$ cat src/rtl/alu_pkg.sv
// Shared definitions for the ALU arbiter: default widths, ALU function codes
// and the arbiter FSM state encoding.
package alu_pkg;

  localparam int ALU_DATA_WIDTH = 32;
  localparam int ALU_FUNC_WIDTH = 4;

  typedef enum logic [3:0] {
    ALU_ADD = 4'd0,
    ALU_SUB = 4'd1,
    ALU_AND = 4'd2,
    ALU_OR  = 4'd3,
    ALU_XOR = 4'd4
  } alu_func_e;

  typedef enum logic [1:0] {
    IDLE  = 2'd0,
    ISSUE = 2'd1,
    DONE  = 2'd2
  } arb_state_e;

endpackage

$ cat src/rtl/rr_arb2.sv
// Combinational two-way round-robin pick; on a tie the port that did not win
// last time is chosen.
module rr_arb2 (
  input  logic Req0,
  input  logic Req1,
  input  logic LastGrant,
  output logic GrantValid,
  output logic GrantIdx
);

  assign GrantValid = Req0 | Req1;
  assign GrantIdx   = (Req0 & Req1) ? ~LastGrant : Req1;

endmodule

$ cat src/rtl/alu_arbiter.sv
// Shares one negedge-evaluating ALU between two requesters. Handshake: a port
// holds Req and its inputs stable until its one-cycle Done; inputs are latched
// on the grant edge and the result is returned three cycles per operation.
module alu_arbiter
  import alu_pkg::*;
#(
  parameter int DATA_WIDTH = ALU_DATA_WIDTH,
  parameter int FUNC_WIDTH = ALU_FUNC_WIDTH
) (
  input  logic                  ClockInput,
  input  logic                  ResetInputN,
  input  logic                  Req0,
  input  logic                  Req1,
  input  logic [DATA_WIDTH-1:0] PriOperand0,
  input  logic [DATA_WIDTH-1:0] PriOperand1,
  input  logic [DATA_WIDTH-1:0] SecOperand0,
  input  logic [DATA_WIDTH-1:0] SecOperand1,
  input  logic [DATA_WIDTH-1:0] OffsetOperand0,
  input  logic [DATA_WIDTH-1:0] OffsetOperand1,
  input  logic                  AddrCalc0,
  input  logic                  AddrCalc1,
  input  logic [FUNC_WIDTH-1:0] Function0,
  input  logic [FUNC_WIDTH-1:0] Function1,
  output logic                  Done0,
  output logic                  Done1,
  output logic [DATA_WIDTH-1:0] RespResult,
  output logic                  RespZero,
  output logic                  Busy,
  output logic [DATA_WIDTH-1:0] AluPriOperand,
  output logic [DATA_WIDTH-1:0] AluSecOperand,
  output logic [DATA_WIDTH-1:0] AluOffsetOperand,
  output logic                  AluAddressCalculate,
  output logic [FUNC_WIDTH-1:0] AluFunction,
  input  logic [DATA_WIDTH-1:0] AluResult,
  input  logic                  AluZeroFlag,
  output logic [1:0]            DbgState
);

  arb_state_e              r_state;
  arb_state_e              w_next_state;
  logic                    r_owner;
  logic                    r_last_grant;
  logic [DATA_WIDTH-1:0]   r_alu_pri;
  logic [DATA_WIDTH-1:0]   r_alu_sec;
  logic [DATA_WIDTH-1:0]   r_alu_off;
  logic                    r_alu_ac;
  logic [FUNC_WIDTH-1:0]   r_alu_func;
  logic [DATA_WIDTH-1:0]   r_resp_result;
  logic                    r_resp_zero;

  logic                    w_grant_valid;
  logic                    w_grant_idx;

  rr_arb2 u_rr_arb2 (
    .Req0       (Req0),
    .Req1       (Req1),
    .LastGrant  (r_last_grant),
    .GrantValid (w_grant_valid),
    .GrantIdx   (w_grant_idx)
  );

  always_comb begin
    w_next_state = IDLE;
    case (r_state)
      IDLE:    w_next_state = w_grant_valid ? ISSUE : IDLE;
      ISSUE:   w_next_state = DONE;
      DONE:    w_next_state = IDLE;
      default: w_next_state = IDLE;
    endcase
  end

  always_ff @(posedge ClockInput or negedge ResetInputN) begin
    if (!ResetInputN) begin
      r_state       <= IDLE;
      r_owner       <= 1'b0;
      r_last_grant  <= 1'b1;
      r_alu_pri     <= '0;
      r_alu_sec     <= '0;
      r_alu_off     <= '0;
      r_alu_ac      <= 1'b0;
      r_alu_func    <= '0;
      r_resp_result <= '0;
      r_resp_zero   <= 1'b0;
    end else begin
      r_state <= w_next_state;
      if (r_state == IDLE && w_grant_valid) begin
        r_owner      <= w_grant_idx;
        r_last_grant <= w_grant_idx;
        r_alu_pri    <= w_grant_idx ? PriOperand1    : PriOperand0;
        r_alu_sec    <= w_grant_idx ? SecOperand1    : SecOperand0;
        r_alu_off    <= w_grant_idx ? OffsetOperand1 : OffsetOperand0;
        r_alu_ac     <= w_grant_idx ? AddrCalc1      : AddrCalc0;
        r_alu_func   <= w_grant_idx ? Function1      : Function0;
      end
      // The ALU settled on the negedge inside ISSUE, so its outputs are stable here.
      if (r_state == ISSUE) begin
        r_resp_result <= AluResult;
        r_resp_zero   <= AluZeroFlag;
      end
    end
  end

  assign Done0               = (r_state == DONE) && !r_owner;
  assign Done1               = (r_state == DONE) &&  r_owner;
  assign Busy                = (r_state != IDLE);
  assign RespResult          = r_resp_result;
  assign RespZero            = r_resp_zero;
  assign AluPriOperand       = r_alu_pri;
  assign AluSecOperand       = r_alu_sec;
  assign AluOffsetOperand    = r_alu_off;
  assign AluAddressCalculate = r_alu_ac;
  assign AluFunction         = r_alu_func;
  assign DbgState            = r_state;

endmodule

$ cat config.mk
export PLATFORM = ihp-sg13g2
export DESIGN_NAME = alu_arbiter
export DESIGN_NICKNAME = d
export VERILOG_FILES = /design/src/rtl/alu_pkg.sv /design/src/rtl/rr_arb2.sv /design/src/rtl/alu_arbiter.sv
export SDC_FILE = /design/constraint.sdc
export NUM_CORES = 1
export LEC_CHECK = 0
export ABC_AREA = 1
export ABC_CLOCK_PERIOD_IN_PS = 1900
export BUFFER_PORTS_ARGS = -buffer_cell sg13g2_buf_4
export CORE_MARGIN = 17
export CORE_UTILIZATION = 52
export DETAILED_ROUTE_END_ITERATION = 16
export PLACE_DENSITY = 0.95
export SYNTH_ARGS = -nofsm -noshare
export SYNTH_HDL_FRONTEND = slang
export SYNTH_SLANG_ARGS = --single-unit
$ cat constraint.sdc
create_clock -name ClockInput -period 1.9 [get_ports ClockInput]
set_input_delay 0.19 -clock ClockInput [delete_from_list [all_inputs] [get_ports ClockInput]]
set_output_delay 0.19 -clock ClockInput [all_outputs]
set_load 0.05 [all_outputs]
* After elaboration in Yosys (flattened, before gate mapping)
Index checks and enable logic that the tools add are counted.
Word-level totals: register bits 138, latch bits 0, RAM bits 0, ROM bits 0, bits of input ports 239, output and inout bits 139, logic and storage cells 29, memories kept 0
Operators by class: add/subtract/negate cells 0, multipliers 0, div/mod/pow operators 0, magnitude comparators 0, eq/ne operators 2, shift-type cells 0, muxes and demuxes 8, bitwise gates (word level) 3, reduce and logical (&&, ||, !) cells 6
Operator list (number):
- $mux 32 | 3
- $mux 4 | 1
- $pmux 2 s2 | 1
- $logic_and 1x1->1 | 3
- $mux 1 | 3
- $eq 2x1->1 const B | 1
- $eq 2x2->1 const B | 1
- $logic_not 2->1 | 1
- $reduce_bool 2->1 | 1
- $and 1x1->1 | 1
- $logic_not 1->1 | 1
- $not 1->1 | 1
- $or 1x1->1 | 1

* Logic depth before layout (Yosys ltp)
Gate-level depths: netlist of the first run.
depth after elaboration 3, gate-level depth with buffers 9, depth with buffers taken out 6

* Hierarchy
A second synthesis of the first run with hierarchy kept.
Unflattened totals: cell total of the unflattened synthesis 919, area, all modules 14101.5 um^2
By module, submodules not included:
- alu_arbiter | instances 1, cells an instance 916, area an instance 14067.0 um^2, sequential area each 6760.5 um^2
- rr_arb2 | instances 1, cells an instance 3, area an instance 34.5 um^2, sequential area each 0.0 um^2

* Worst setup path before layout of the first run
Ideal clock, no wire load.
path type register to register, start point register r_state[0], in the netlist DbgState[0], end point register r_alu_off[17], in the netlist AluOffsetOperand[17], library setup time 0.125 ns, arrival 1.028 ns, required time 1.775 ns, slack 0.747 ns, stages on the path, launching flop included 10, path buffers 3, clock period less this slack 1.153 ns, path through dfrbpq_1 -> inv_2 -> nand2_2 -> nor2_2 -> buf_8 -> inv_8 -> buf_16 -> buf_16 -> nand2_1 -> nand3_1
On the way: word-level cells in the longest chain between the ends 2
RTL lines:
- start, declared | RTL line alu_arbiter.sv:39 | arb_state_e r_state;
- start signal, assigned | RTL line alu_arbiter.sv:85 | r_state <= w_next_state;
- $logic_not 2->1 | RTL line alu_arbiter.sv:86 | if (r_state == IDLE && w_grant_valid) begin
- $logic_and 1x1->1 | RTL line alu_arbiter.sv:86
- end signal, assigned | RTL line alu_arbiter.sv:91 | r_alu_off <= w_grant_idx ? OffsetOperand1 : OffsetOperand0;
- end, declared | RTL line alu_arbiter.sv:45 | logic [DATA_WIDTH-1:0] r_alu_off;
Every way passes these cells. A chain may end at the register's enable or synchronous reset.

* Worst setup path in the final report of the first run
start point register r_state[1], in the netlist DbgState[1], end point register r_alu_func[2], in the netlist AluFunction[2]
On the way: word-level cells in the longest chain between the ends 2
RTL lines:
- $logic_not 2->1 | RTL line alu_arbiter.sv:86
- $logic_and 1x1->1 | RTL line alu_arbiter.sv:86
- end signal, assigned | RTL line alu_arbiter.sv:93 | r_alu_func <= w_grant_idx ? Function1 : Function0;
- end, declared | RTL line alu_arbiter.sv:47 | logic [FUNC_WIDTH-1:0] r_alu_func;
Every way passes these cells.

==> results.sh, run 1 <==
export IMPL_avgRoutedWirePerCell_um=41.66
export IMPL_nets=1414
export IMPL_seq_power_share=0.371
export IMPL_power_switching_w=0.006828
export IMPL_netlist_area_um2=12640
export IMPL_taps=0
export IMPL_critPathLaunchType="flip-flop"
export IMPL_cp_data_arrival_time_ns=1.97
export IMPL_yosysWarnings=1
export IMPL_drcViolationCount=0
export IMPL_cts_setup_buffers=0
export IMPL_start_util=0.5376
export IMPL_synth_most_common_cell="nand3_1"
export IMPL_antenna_found_initial=0
export IMPL_grt_max_degree=17
export IMPL_period_share=0.9051
export IMPL_worstMarginPinSlew_ns=0.3689
export IMPL_ys_seq_area_frac=0.5348
export IMPL_htreeDepth=5
export IMPL_drt_antenna_violating_nets=0
export IMPL_status="complete, but fails checks"
export IMPL_cts_tree="built"
export IMPL_avgSynthCellArea_um2=19.01
export IMPL_syn_to_final_growth_pct=56.74
export IMPL_grt_pass1_vias=7974
export IMPL_clkTransAtPathRegs_ns=0.03
export IMPL_grt_pass1_wl_um=69250
export IMPL_hold_class="in2reg"
export IMPL_peakVddDrop_v=0.01374
export IMPL_dieArea_um2=36070
export IMPL_io_pin_count=378
export IMPL_path_cells="inv_2, nand2_2, nor2_2, buf_1, buf_1, nand3_1, nand3_1, dlygate4sd3_1"
export IMPL_hold_buffers=17
export IMPL_period_needed_ns=1.720
export IMPL_max_freq_ghz=0.5815
export IMPL_cts_max_path_buffers=3
export IMPL_cellInternalPower_w=0.01123
export IMPL_drv_cap=0
export IMPL_synth_largest_area_cell="dfrbpq_1"
export IMPL_root_buffer="buf_8"
export IMPL_die_width_um=189.9
export IMPL_rsz0062_at_grt="no"
export IMPL_diodes=0
export IMPL_crit_slowest_cell="dlygate4sd3_1"
export IMPL_placed_cell_area_um2=17850
export IMPL_clock_skew_final_ns=0.01256
export IMPL_core_area_um2=23510
export IMPL_violations="max-fanout violations"
export IMPL_track_usage=0.1763
export IMPL_fin_tns_setup_ns=0
export IMPL_place_hpwl_um=33420
export IMPL_leakagePower_nw=477.1
export IMPL_portBuffers=377
export IMPL_yosys_top_cells_count="202 x nand3_1, 138 x dfrbpq_1, 101 x nand4_1"
export IMPL_syn_nets=904
export IMPL_ys_seq_elements=138
export IMPL_synth_distinct_cells=18
export IMPL_synth_flop_cell="dfrbpq_1"
export IMPL_switching_share=0.3782
export IMPL_dr_total_vias=8185
export IMPL_clock_power_share=0.205
export IMPL_whs_path_depth=3
export IMPL_drt_first_pass_iters=4
export IMPL_ff2ff_path_depth=8
export IMPL_whs_ns=0.01474
export IMPL_grt_ovfl_total=0
export IMPL_p_comb_frac=0.424
export IMPL_synth_top_area_frac=0.5348
export IMPL_routed_wl_um=49290
export IMPL_routabilityCongestion=0.6206
export IMPL_relSlewSlack=0.8529
export IMPL_vias_per_cell=6.919
export IMPL_cts_buffers=49
export IMPL_drt_iter0_drc=824
export IMPL_required_ns=2.15
export IMPL_die_h_um=189.9
export IMPL_slew_viol_final=0
export IMPL_slowest_delay_ns=0.37
export IMPL_pwr_density_cell_nw_per_um2=911.3
export IMPL_synth_area_top_cells="dfrbpq_1 53%, nand3_1 14%, nand4_1 8.7%"
export IMPL_rows=40
export IMPL_utilization=0.8426
export IMPL_p_total_w=0.01806
export IMPL_cts_sinks=138
export IMPL_final_area_um2=19810
export IMPL_synthCells=665
export IMPL_finalHoldViolCount=0
export IMPL_cp_max_fo=8
export IMPL_cts_resized_gates=0
export IMPL_end_kind="flip-flop"
export IMPL_setup_violations=0
export IMPL_criticalPathCategory="reg2reg"
export IMPL_drive_gt1_frac=0.4252
export IMPL_clock_latency_ns=0.38
export IMPL_drv_fanout=1
[flip-flops by register name (all words and copies together), names as in the netlist]
signal               cells
RespResult              32
AluOffsetOperand        32
r_owner                  1
RespZero                 1
DbgState                 2
AluFunction              4
AluAddressCalculate      1
AluPriOperand           32
r_last_grant             1
AluSecOperand           32
[metrics by stage]
step / worst slack (ns) / instances
finish: 0.1803 / 1183
global route: 0.09635 / 1183
CTS: 0.2787 / 1175
detailed placement: 0.5206 / 1099
global placement: 0.6001 / 1099
floorplan: 0.7470 / 665
[final timing paths]
path                                             from                             to  slack (ns)
setup / recovery                DbgState[1]$_DFF_PN0_     AluFunction[2]$_DFFE_PN0P_        0.18
hold / removal                        SecOperand0[21]  AluSecOperand[21]$_DFFE_PN0P_        0.01
setup reg to reg                DbgState[1]$_DFF_PN0_     AluFunction[2]$_DFFE_PN0P_        0.18
hold reg to reg            RespResult[25]$_DFFE_PN0P_     RespResult[25]$_DFFE_PN0P_        0.32
max in group asynchronous                 ResetInputN  AluSecOperand[22]$_DFFE_PN0P_        1.22
min in group asynchronous                 ResetInputN     RespResult[14]$_DFFE_PN0P_        0.03
[layout make-up]
class / instances / area (um^2)
repair buffers: 532 / 6838
fillers: 696 / 3701
flip-flops and latches: 138 / 6760
multi-input cells: 450 / 4616
inverters: 4 / 39.92
clock inverters: 10 / 54.43
clock buffers: 49 / 1504
[cells by family after synthesis]
| kind of cell | after synthesis | share of synthesized area |
|---|---|---|
| and+or+nand+nor | 415 | 0.3163 |
| DFF | 138 | 0.5348 |
| buffers and inverters | 77 | 0.1000 |
| muxes | 33 | 0.04737 |
| AOI/OAI and AO/OA | 2 | 0.001435 |
[metal layers]
layer / vias up / track usage / routed length, um
Metal3: 585 / 0.2443 / 20050
Metal5: - / 0.001358 / 146
Metal1: 3571 / - / -
Metal4: 18 / 0.02650 / 4576
Metal2: 4011 / 0.4605 / 24520
[worst max-delay path: cells and delay by family (launching register included)]
family | cells | cell delay [ns]
simple gates | 4 | 0.48
buf+inv | 4 | 0.87
flops | 1 | 0.24
[cell usage in the layout (no fill, tap or decap), drive strengths merged]
cell type,netlist,routed
buf,73,556
nand3,202,202
dfrbpq,138,138
nand2,106,106
nand4,101,101
mux2,33,33
dlygate4sd3,0,25
inv,4,14
nor2,4,4
o21ai,2,2
nor3,1,1
and3,1,1
[power by group through the flow]
stage	clock network (W)	registers (W)	logic (W)
finish	0.00370	0.00670	0.00766
floorplan	0	0.00872	0.00265
global route	0.00383	0.00677	0.00800
CTS	0.00365	0.00664	0.00749
global placement	0	0.00654	0.00704
detailed placement	0	0.00659	0.00726
Note: power is estimated with default switching activity, not from simulation.
==> run 2, diff against run 1 <==
Settings changed: ABC_AREA 1 to default.
==> run 2 against run 1 <==
Effect of this change: the flow still finishes with violations (max-fanout violations); die area grew 0.96%; global-route usage shrank 0.23 points; critical path type unchanged; synthesized cell count grew 3.3%; routed wire length grew 2.9%; clock skew shrank 0.0014 ns; clock-buffer cell count is the same; total power shrank 0.55%; sequential power shrank 2%; largest power group unchanged.
==> results.sh, run 2 <==
export IMPL_status="complete, but fails checks"
export IMPL_violations="max-fanout violations"
export IMPL_drcViolationCount=0
export IMPL_avgSynthCellArea_um2=18.61
export IMPL_avgRoutedWirePerCell_um=40.81
export IMPL_start_util=0.5405
export IMPL_routed_wl_metal3_um=20150
export IMPL_nets=1474
export IMPL_htreeDepth=5
export IMPL_utilization=0.8692
export IMPL_maxUsedRoutingLayer="Metal5"
export IMPL_crit_start="DbgState[0]$_DFF_PN0_"
export IMPL_crit_slowest_cell="dlygate4sd3_1"
export IMPL_clock_latency_ns=0.37
export IMPL_portBuffers=377
export IMPL_slew_viol_final=0
export IMPL_diodes=0
export IMPL_criticalPathCategory="reg2reg"
export IMPL_finalHoldViolCount=0
export IMPL_hold_class="in2reg"
export IMPL_critPathLaunchType="flip-flop"
export IMPL_timing_rr_start="DbgState[0]$_DFF_PN0_"
export IMPL_synth_area_top_cells="dfrbpq_1 53%, nand4_1 17%, nand3_1 7.3%"
export IMPL_cp_data_arrival_time_ns=2.00
export IMPL_crit_family="buffers and inverters"
export IMPL_synth_distinct_cells=18
export IMPL_end_kind="flip-flop"
export IMPL_grt_ovfl_total=0
export IMPL_relSlewSlack=0.8365
export IMPL_syn_to_final_growth_pct=60.83
export IMPL_cp_max_fo=8
export IMPL_die_width_um=190.8
export IMPL_ys_seq_area_frac=0.5287
export IMPL_grt_pass1_wl_um=70450
export IMPL_leakagePower_nw=445.0
export IMPL_crit_buf_inv=4
export IMPL_grt_max_degree=17
export IMPL_pwr_density_cell_nw_per_um2=873.1
export IMPL_drt_first_pass_iters=5
export IMPL_routabilityCongestion=0.6217
export IMPL_path_cells="nor2_2, buf_1, buf_1, buf_1, nand4_1, nand3_1, dlygate4sd3_1"
export IMPL_antenna_found_initial=0
export IMPL_synth_flop_cell="dfrbpq_1"
export IMPL_core_area_um2=23660
export IMPL_die_h_um=190.8
export IMPL_max_freq_ghz=0.5699
export IMPL_io_pin_count=378
export IMPL_cts_tree="built"
export IMPL_required_ns=2.15
export IMPL_period_share=0.9235
export IMPL_syn_nets=926
export IMPL_setup_violations=0
export IMPL_layout_common_cells="377 x buf_4, 202 x nand4_1, 162 x buf_1"
export IMPL_peakVddDrop_v=0.02150
export IMPL_cts_sinks=138
export IMPL_clkTransAtPathRegs_ns=0.03
export IMPL_holdCritStartpoint="AluResult[7]"
export IMPL_wl_metal4_um=6206
export IMPL_yosys_top_cells_count="202 x nand4_1, 138 x dfrbpq_1, 103 x nand3_1, 103 x o21ai_1, 42 x buf_2"
export IMPL_drive_gt1_frac=0.3532
export IMPL_taps=0
export IMPL_ys_seq_elements=138
export IMPL_drv_cap=0
export IMPL_drt_metal2_wl_um=24120
export IMPL_synth_most_common_cell="nand4_1"
export IMPL_rows=40
export IMPL_place_hpwl_um=34250
export IMPL_synth_largest_area_cell="dfrbpq_1"
export IMPL_drv_fanout=1
export IMPL_track_usage=0.1740
export IMPL_routed_wl_um=50730
export IMPL_yosysWarnings=1
export IMPL_clock_skew_final_ns=0.01118
export IMPL_layout_commonest_cell="buf_4"
export IMPL_drt_iter0_drc=1144
export IMPL_synthCells=687
export IMPL_cts_setup_buffers=0
export IMPL_synth_top_area_frac=0.5287
export IMPL_period_needed_ns=1.755
export IMPL_netlist_area_um2=12790
export IMPL_slowest_delay_ns=0.39
export IMPL_grt_pass1_vias=8506
export IMPL_fin_tns_setup_ns=0
export IMPL_cts_max_path_buffers=3
export IMPL_root_buffer="buf_8"
export IMPL_cts_buffers=49
export IMPL_drt_antenna_violating_nets=0
export IMPL_num_fill_cells=677
export IMPL_dieArea_um2=36410
export IMPL_cp_common_cell="buf_1"
export IMPL_vias_per_cell=7.342
export IMPL_rsz0062_at_grt="no"
export IMPL_dr_total_vias=9126
export IMPL_worstMarginPinSlew_ns=0.4100
## run 2: repair_timing
action                    CTS  global route
hold buffers               21            25
hold endpoints to repair   19            23
resized for setup           0             0
## run 2: final timing paths
path                                                       to  slack (ns)  cells past startpoint
worst max-delay path            AluPriOperand[10]$_DFFE_PN0P_        0.15                      7
worst min-delay path                RespResult[7]$_DFFE_PN0P_        0.01                      2
worst max register to register  AluPriOperand[10]$_DFFE_PN0P_        0.15                      7
worst min register to register     RespResult[26]$_DFFE_PN0P_        0.32                      1
max in group asynchronous           RespResult[4]$_DFFE_PN0P_        1.17                      4
min in group asynchronous          RespResult[22]$_DFFE_PN0P_        0.06                      1
## run 2: kinds of logic after synthesis
| kind of cell | count (synthesis) | synth area share |
|---|---|---|
| flip-flops | 138 | 0.5287 |
| AND/OR/NAND/NOR | 313 | 0.2514 |
| buffers and inverters | 100 | 0.1000 |
| AO/OA/AOI/OAI | 103 | 0.07307 |
| multiplexers | 33 | 0.04682 |
## run 2: metrics by stage
stage	setup WS [ns]	cell area [um^2]	instances	total power, W	hold WS [ns]
final	0.1453	20570	1243	0.01796	0.01478
after global placement	0.6204	18260	1138	0.01350	0.3067
after global routing	0.06202	20570	1243	0.01852	-0.01829
after floorplan	0.7860	12790	687	0.01119	0.2870
after CTS	0.2590	20160	1218	0.01762	0.00005806
after detailed placement	0.5065	18260	1138	0.01374	0.3138
## run 2: layout make-up
type | instances | area, um^2 | share of cell area
inverters | 4 | 27.22 | 0.001323
repair buffers | 593 | 7472 | 0.3633
flip-flops and latches | 138 | 6760 | 0.3287
clock buffers | 49 | 1504 | 0.07314
clock inverters | 10 | 54.43 | 0.002647
multi-input cells | 449 | 4748 | 0.2309
## run 2: routing by layer
metal / up-vias / track usage
Metal5: - / 0.001637
Metal4: 26 / 0.02036
Metal3: 861 / 0.2448
Metal2: 4357 / 0.4548
Metal1: 3882 / -
## run 2: report_power, final
group          internal [W]  total (W)  switching (W)
Combinational       0.00278    0.00771        0.00493
Sequential          0.00591    0.00657       0.000663
Clock               0.00251    0.00367        0.00116
Total                0.0112     0.0180        0.00675
## run 2: worst reg2reg max path: stages (launching register included)
cell,delay (ns)
dfrbpq_1,0.21
nor2_2,0.20
buf_1,0.21
buf_1,0.20
buf_1,0.20
nand4_1,0.15
nand3_1,0.08
dlygate4sd3_1,0.39
==> run 3, diff against run 2 <==
Settings changed: ABC_CLOCK_PERIOD_IN_PS 1900 to default, CORE_UTILIZATION 52 to 29, PLACE_DENSITY 0.95 to 0.63, SETUP_SLACK_MARGIN from default to 0.3.
==> run 3 against run 2 <==
Effect of this change: the run still ends with max-fanout violations unresolved; critical path type unchanged; highest routed layer unchanged; largest cell class unchanged; routed wire length shrank 12%; clock power shrank 1%; total power shrank 0.76%; sequential share of layout area shrank 1.8 points.
==> results.sh, run 3 (same netlist as run 2, synthesis figures left out) <==
export IMPL_diodes=0
export IMPL_layout_common_cells="380 x buf_4, 202 x nand4_1, 138 x dfrbpq_1"
export IMPL_grt_pass1_wl_um=64540
export IMPL_drt_metal2_wl_um=22990
export IMPL_grt_max_degree=17
export IMPL_critPathLaunchType="flip-flop"
export IMPL_leakagePower_nw=1581
export IMPL_clock_latency_ns=0.37
export IMPL_slowest_delay_ns=0.39
export IMPL_syn_to_final_growth_pct=69.93
export IMPL_period_share=0.8091
export IMPL_cts_buffers=49
export IMPL_drt_iter0_drc=514
export IMPL_violations="max-fanout violations"
export IMPL_io_pin_count=378
export IMPL_routed_wl_um=44450
export IMPL_max_freq_ghz=0.6505
export IMPL_status="complete, but fails checks"
export IMPL_die_h_um=244.0
export IMPL_end_kind="flip-flop"
export IMPL_layout_commonest_cell="buf_4"
export IMPL_antenna_found_initial=0
export IMPL_whs_ns=0.01561
export IMPL_routed_wl_metal3_um=20190
export IMPL_rrSetupSlack_ns=0.36
export IMPL_rows=55
export IMPL_period_needed_ns=1.537
export IMPL_core_area_um2=43510
export IMPL_start_util=0.2939
export IMPL_place_hpwl_um=34900
export IMPL_cts_sinks=138
export IMPL_required_ns=2.15
export IMPL_drcViolationCount=0
export IMPL_die_width_um=244.0
export IMPL_dieArea_um2=59530
export IMPL_grt_ovfl_total=0
export IMPL_avgRoutedWirePerCell_um=34.01
export IMPL_routabilityCongestion=0.5879
export IMPL_fin_tns_setup_ns=0
export IMPL_worstMarginPinSlew_ns=0.4924
export IMPL_grt_pass1_vias=8474
export IMPL_drt_first_pass_iters=5
export IMPL_setup_violations=0
export IMPL_clock_skew_final_ns=0.009061
export IMPL_track_usage=0.09590
export IMPL_criticalPathCategory="reg2reg"
export IMPL_taps=0
export IMPL_cp_max_fo=8
export IMPL_dr_total_vias=8125
export IMPL_wl_metal4_um=1269
export IMPL_maxUsedRoutingLayer="Metal5"
export IMPL_slew_viol_final=0
export IMPL_drv_cap=0
export IMPL_cts_max_path_buffers=3
export IMPL_finalHoldViolCount=0
export IMPL_drt_antenna_violating_nets=0
export IMPL_relSlewSlack=0.8036
export IMPL_hold_class="in2reg"
export IMPL_crit_slowest_cell="dlygate4sd3_1"
export IMPL_crit_family="buffers and inverters"
export IMPL_path_cells="nor2_2, inv_4, buf_2, buf_4, buf_1, o21ai_1, nand3_1, dlygate4sd3_1"
export IMPL_cts_tree="built"
export IMPL_peakVddDrop_v=0.01150
export IMPL_rsz0062_at_grt="yes"
export IMPL_portBuffers=377
export IMPL_clkTransAtPathRegs_ns=0.03
export IMPL_nets=1538
export IMPL_crit_buf_inv=5
export IMPL_root_buffer="buf_8"
export IMPL_drv_fanout=1
export IMPL_vias_per_cell=6.217
export IMPL_htreeDepth=5
export IMPL_pwr_density_cell_nw_per_um2=820.0
export IMPL_utilization=0.4995
export IMPL_drive_gt1_frac=0.3504
export IMPL_cp_data_arrival_time_ns=1.79
-- run 3: final timing paths --
path                                       startpoint                                to  cells after the start
min in group asynchronous                 ResetInputN   AluOffsetOperand[6]$_DFFE_PN0P_                      2
hold / removal                         SecOperand1[3]      AluSecOperand[3]$_DFFE_PN0P_                      3
setup reg to reg                DbgState[0]$_DFF_PN0_  AluOffsetOperand[15]$_DFFE_PN0P_                      8
setup / recovery                DbgState[0]$_DFF_PN0_  AluOffsetOperand[15]$_DFFE_PN0P_                      8
hold reg to reg            RespResult[28]$_DFFE_PN0P_        RespResult[28]$_DFFE_PN0P_                      1
max in group asynchronous                 ResetInputN     AluPriOperand[27]$_DFFE_PN0P_                      3
-- run 3: stage by stage --
stage | total power [W] | cells | setup WS [ns] | area [um^2]
floorplan | 0.01119 | 687 | 0.7860 | 12790
global placement | 0.01370 | 1130 | 0.5431 | 18250
detailed placement | 0.01376 | 1130 | 0.5301 | 18250
CTS | 0.01782 | 1302 | 0.3070 | 21650
global route | 0.01857 | 1307 | 0.2913 | 21730
finish | 0.01782 | 1307 | 0.3627 | 21730
-- run 3: repair_timing --
item / in CTS / in global routing
resized for setup: 1 / 7
cloned: 0 / 0
hold buffers: 113 / 3
pin swaps: 0 / 1
setup endpoints to repair: 1 / 17
setup buffers: 0 / 2
endpoints found under the hold margin: 84 / 3
-- run 3: layout make-up --
type	count	area, um^2
Clock buffer	49	1504
Clock inverter	10	54.43
Fill cell	2436	21780
Inverter	4	27.22
Multi-Input combinational cell	449	4748
Sequential cell	138	6760
Timing Repair Buffer	657	8637
-- run 3: worst register-to-register path: stages (launching register included) --
cell	delay, ns
dfrbpq_1	0.21
nor2_2	0.15
inv_4	0.07
buf_2	0.12
buf_4	0.11
buf_1	0.13
o21ai_1	0.15
nand3_1	0.11
dlygate4sd3_1	0.39
-- run 3: layer usage --
layer / vias up / GRT usage
Metal4: 2 / 0.005639
Metal1: 4007 / -
Metal2: 3909 / 0.2296
Metal5: - / 0
Metal3: 207 / 0.1561
-- run 3: where the power goes --
| group | internal [W] | switching [W] | total (W) |
|---|---|---|---|
| sequential | 0.00591 | 0.000550 | 0.00646 |
| combinational | 0.00311 | 0.00463 | 0.00774 |
| clock | 0.00251 | 0.00111 | 0.00362 |
| total | 0.0115 | 0.00629 | 0.0178 |
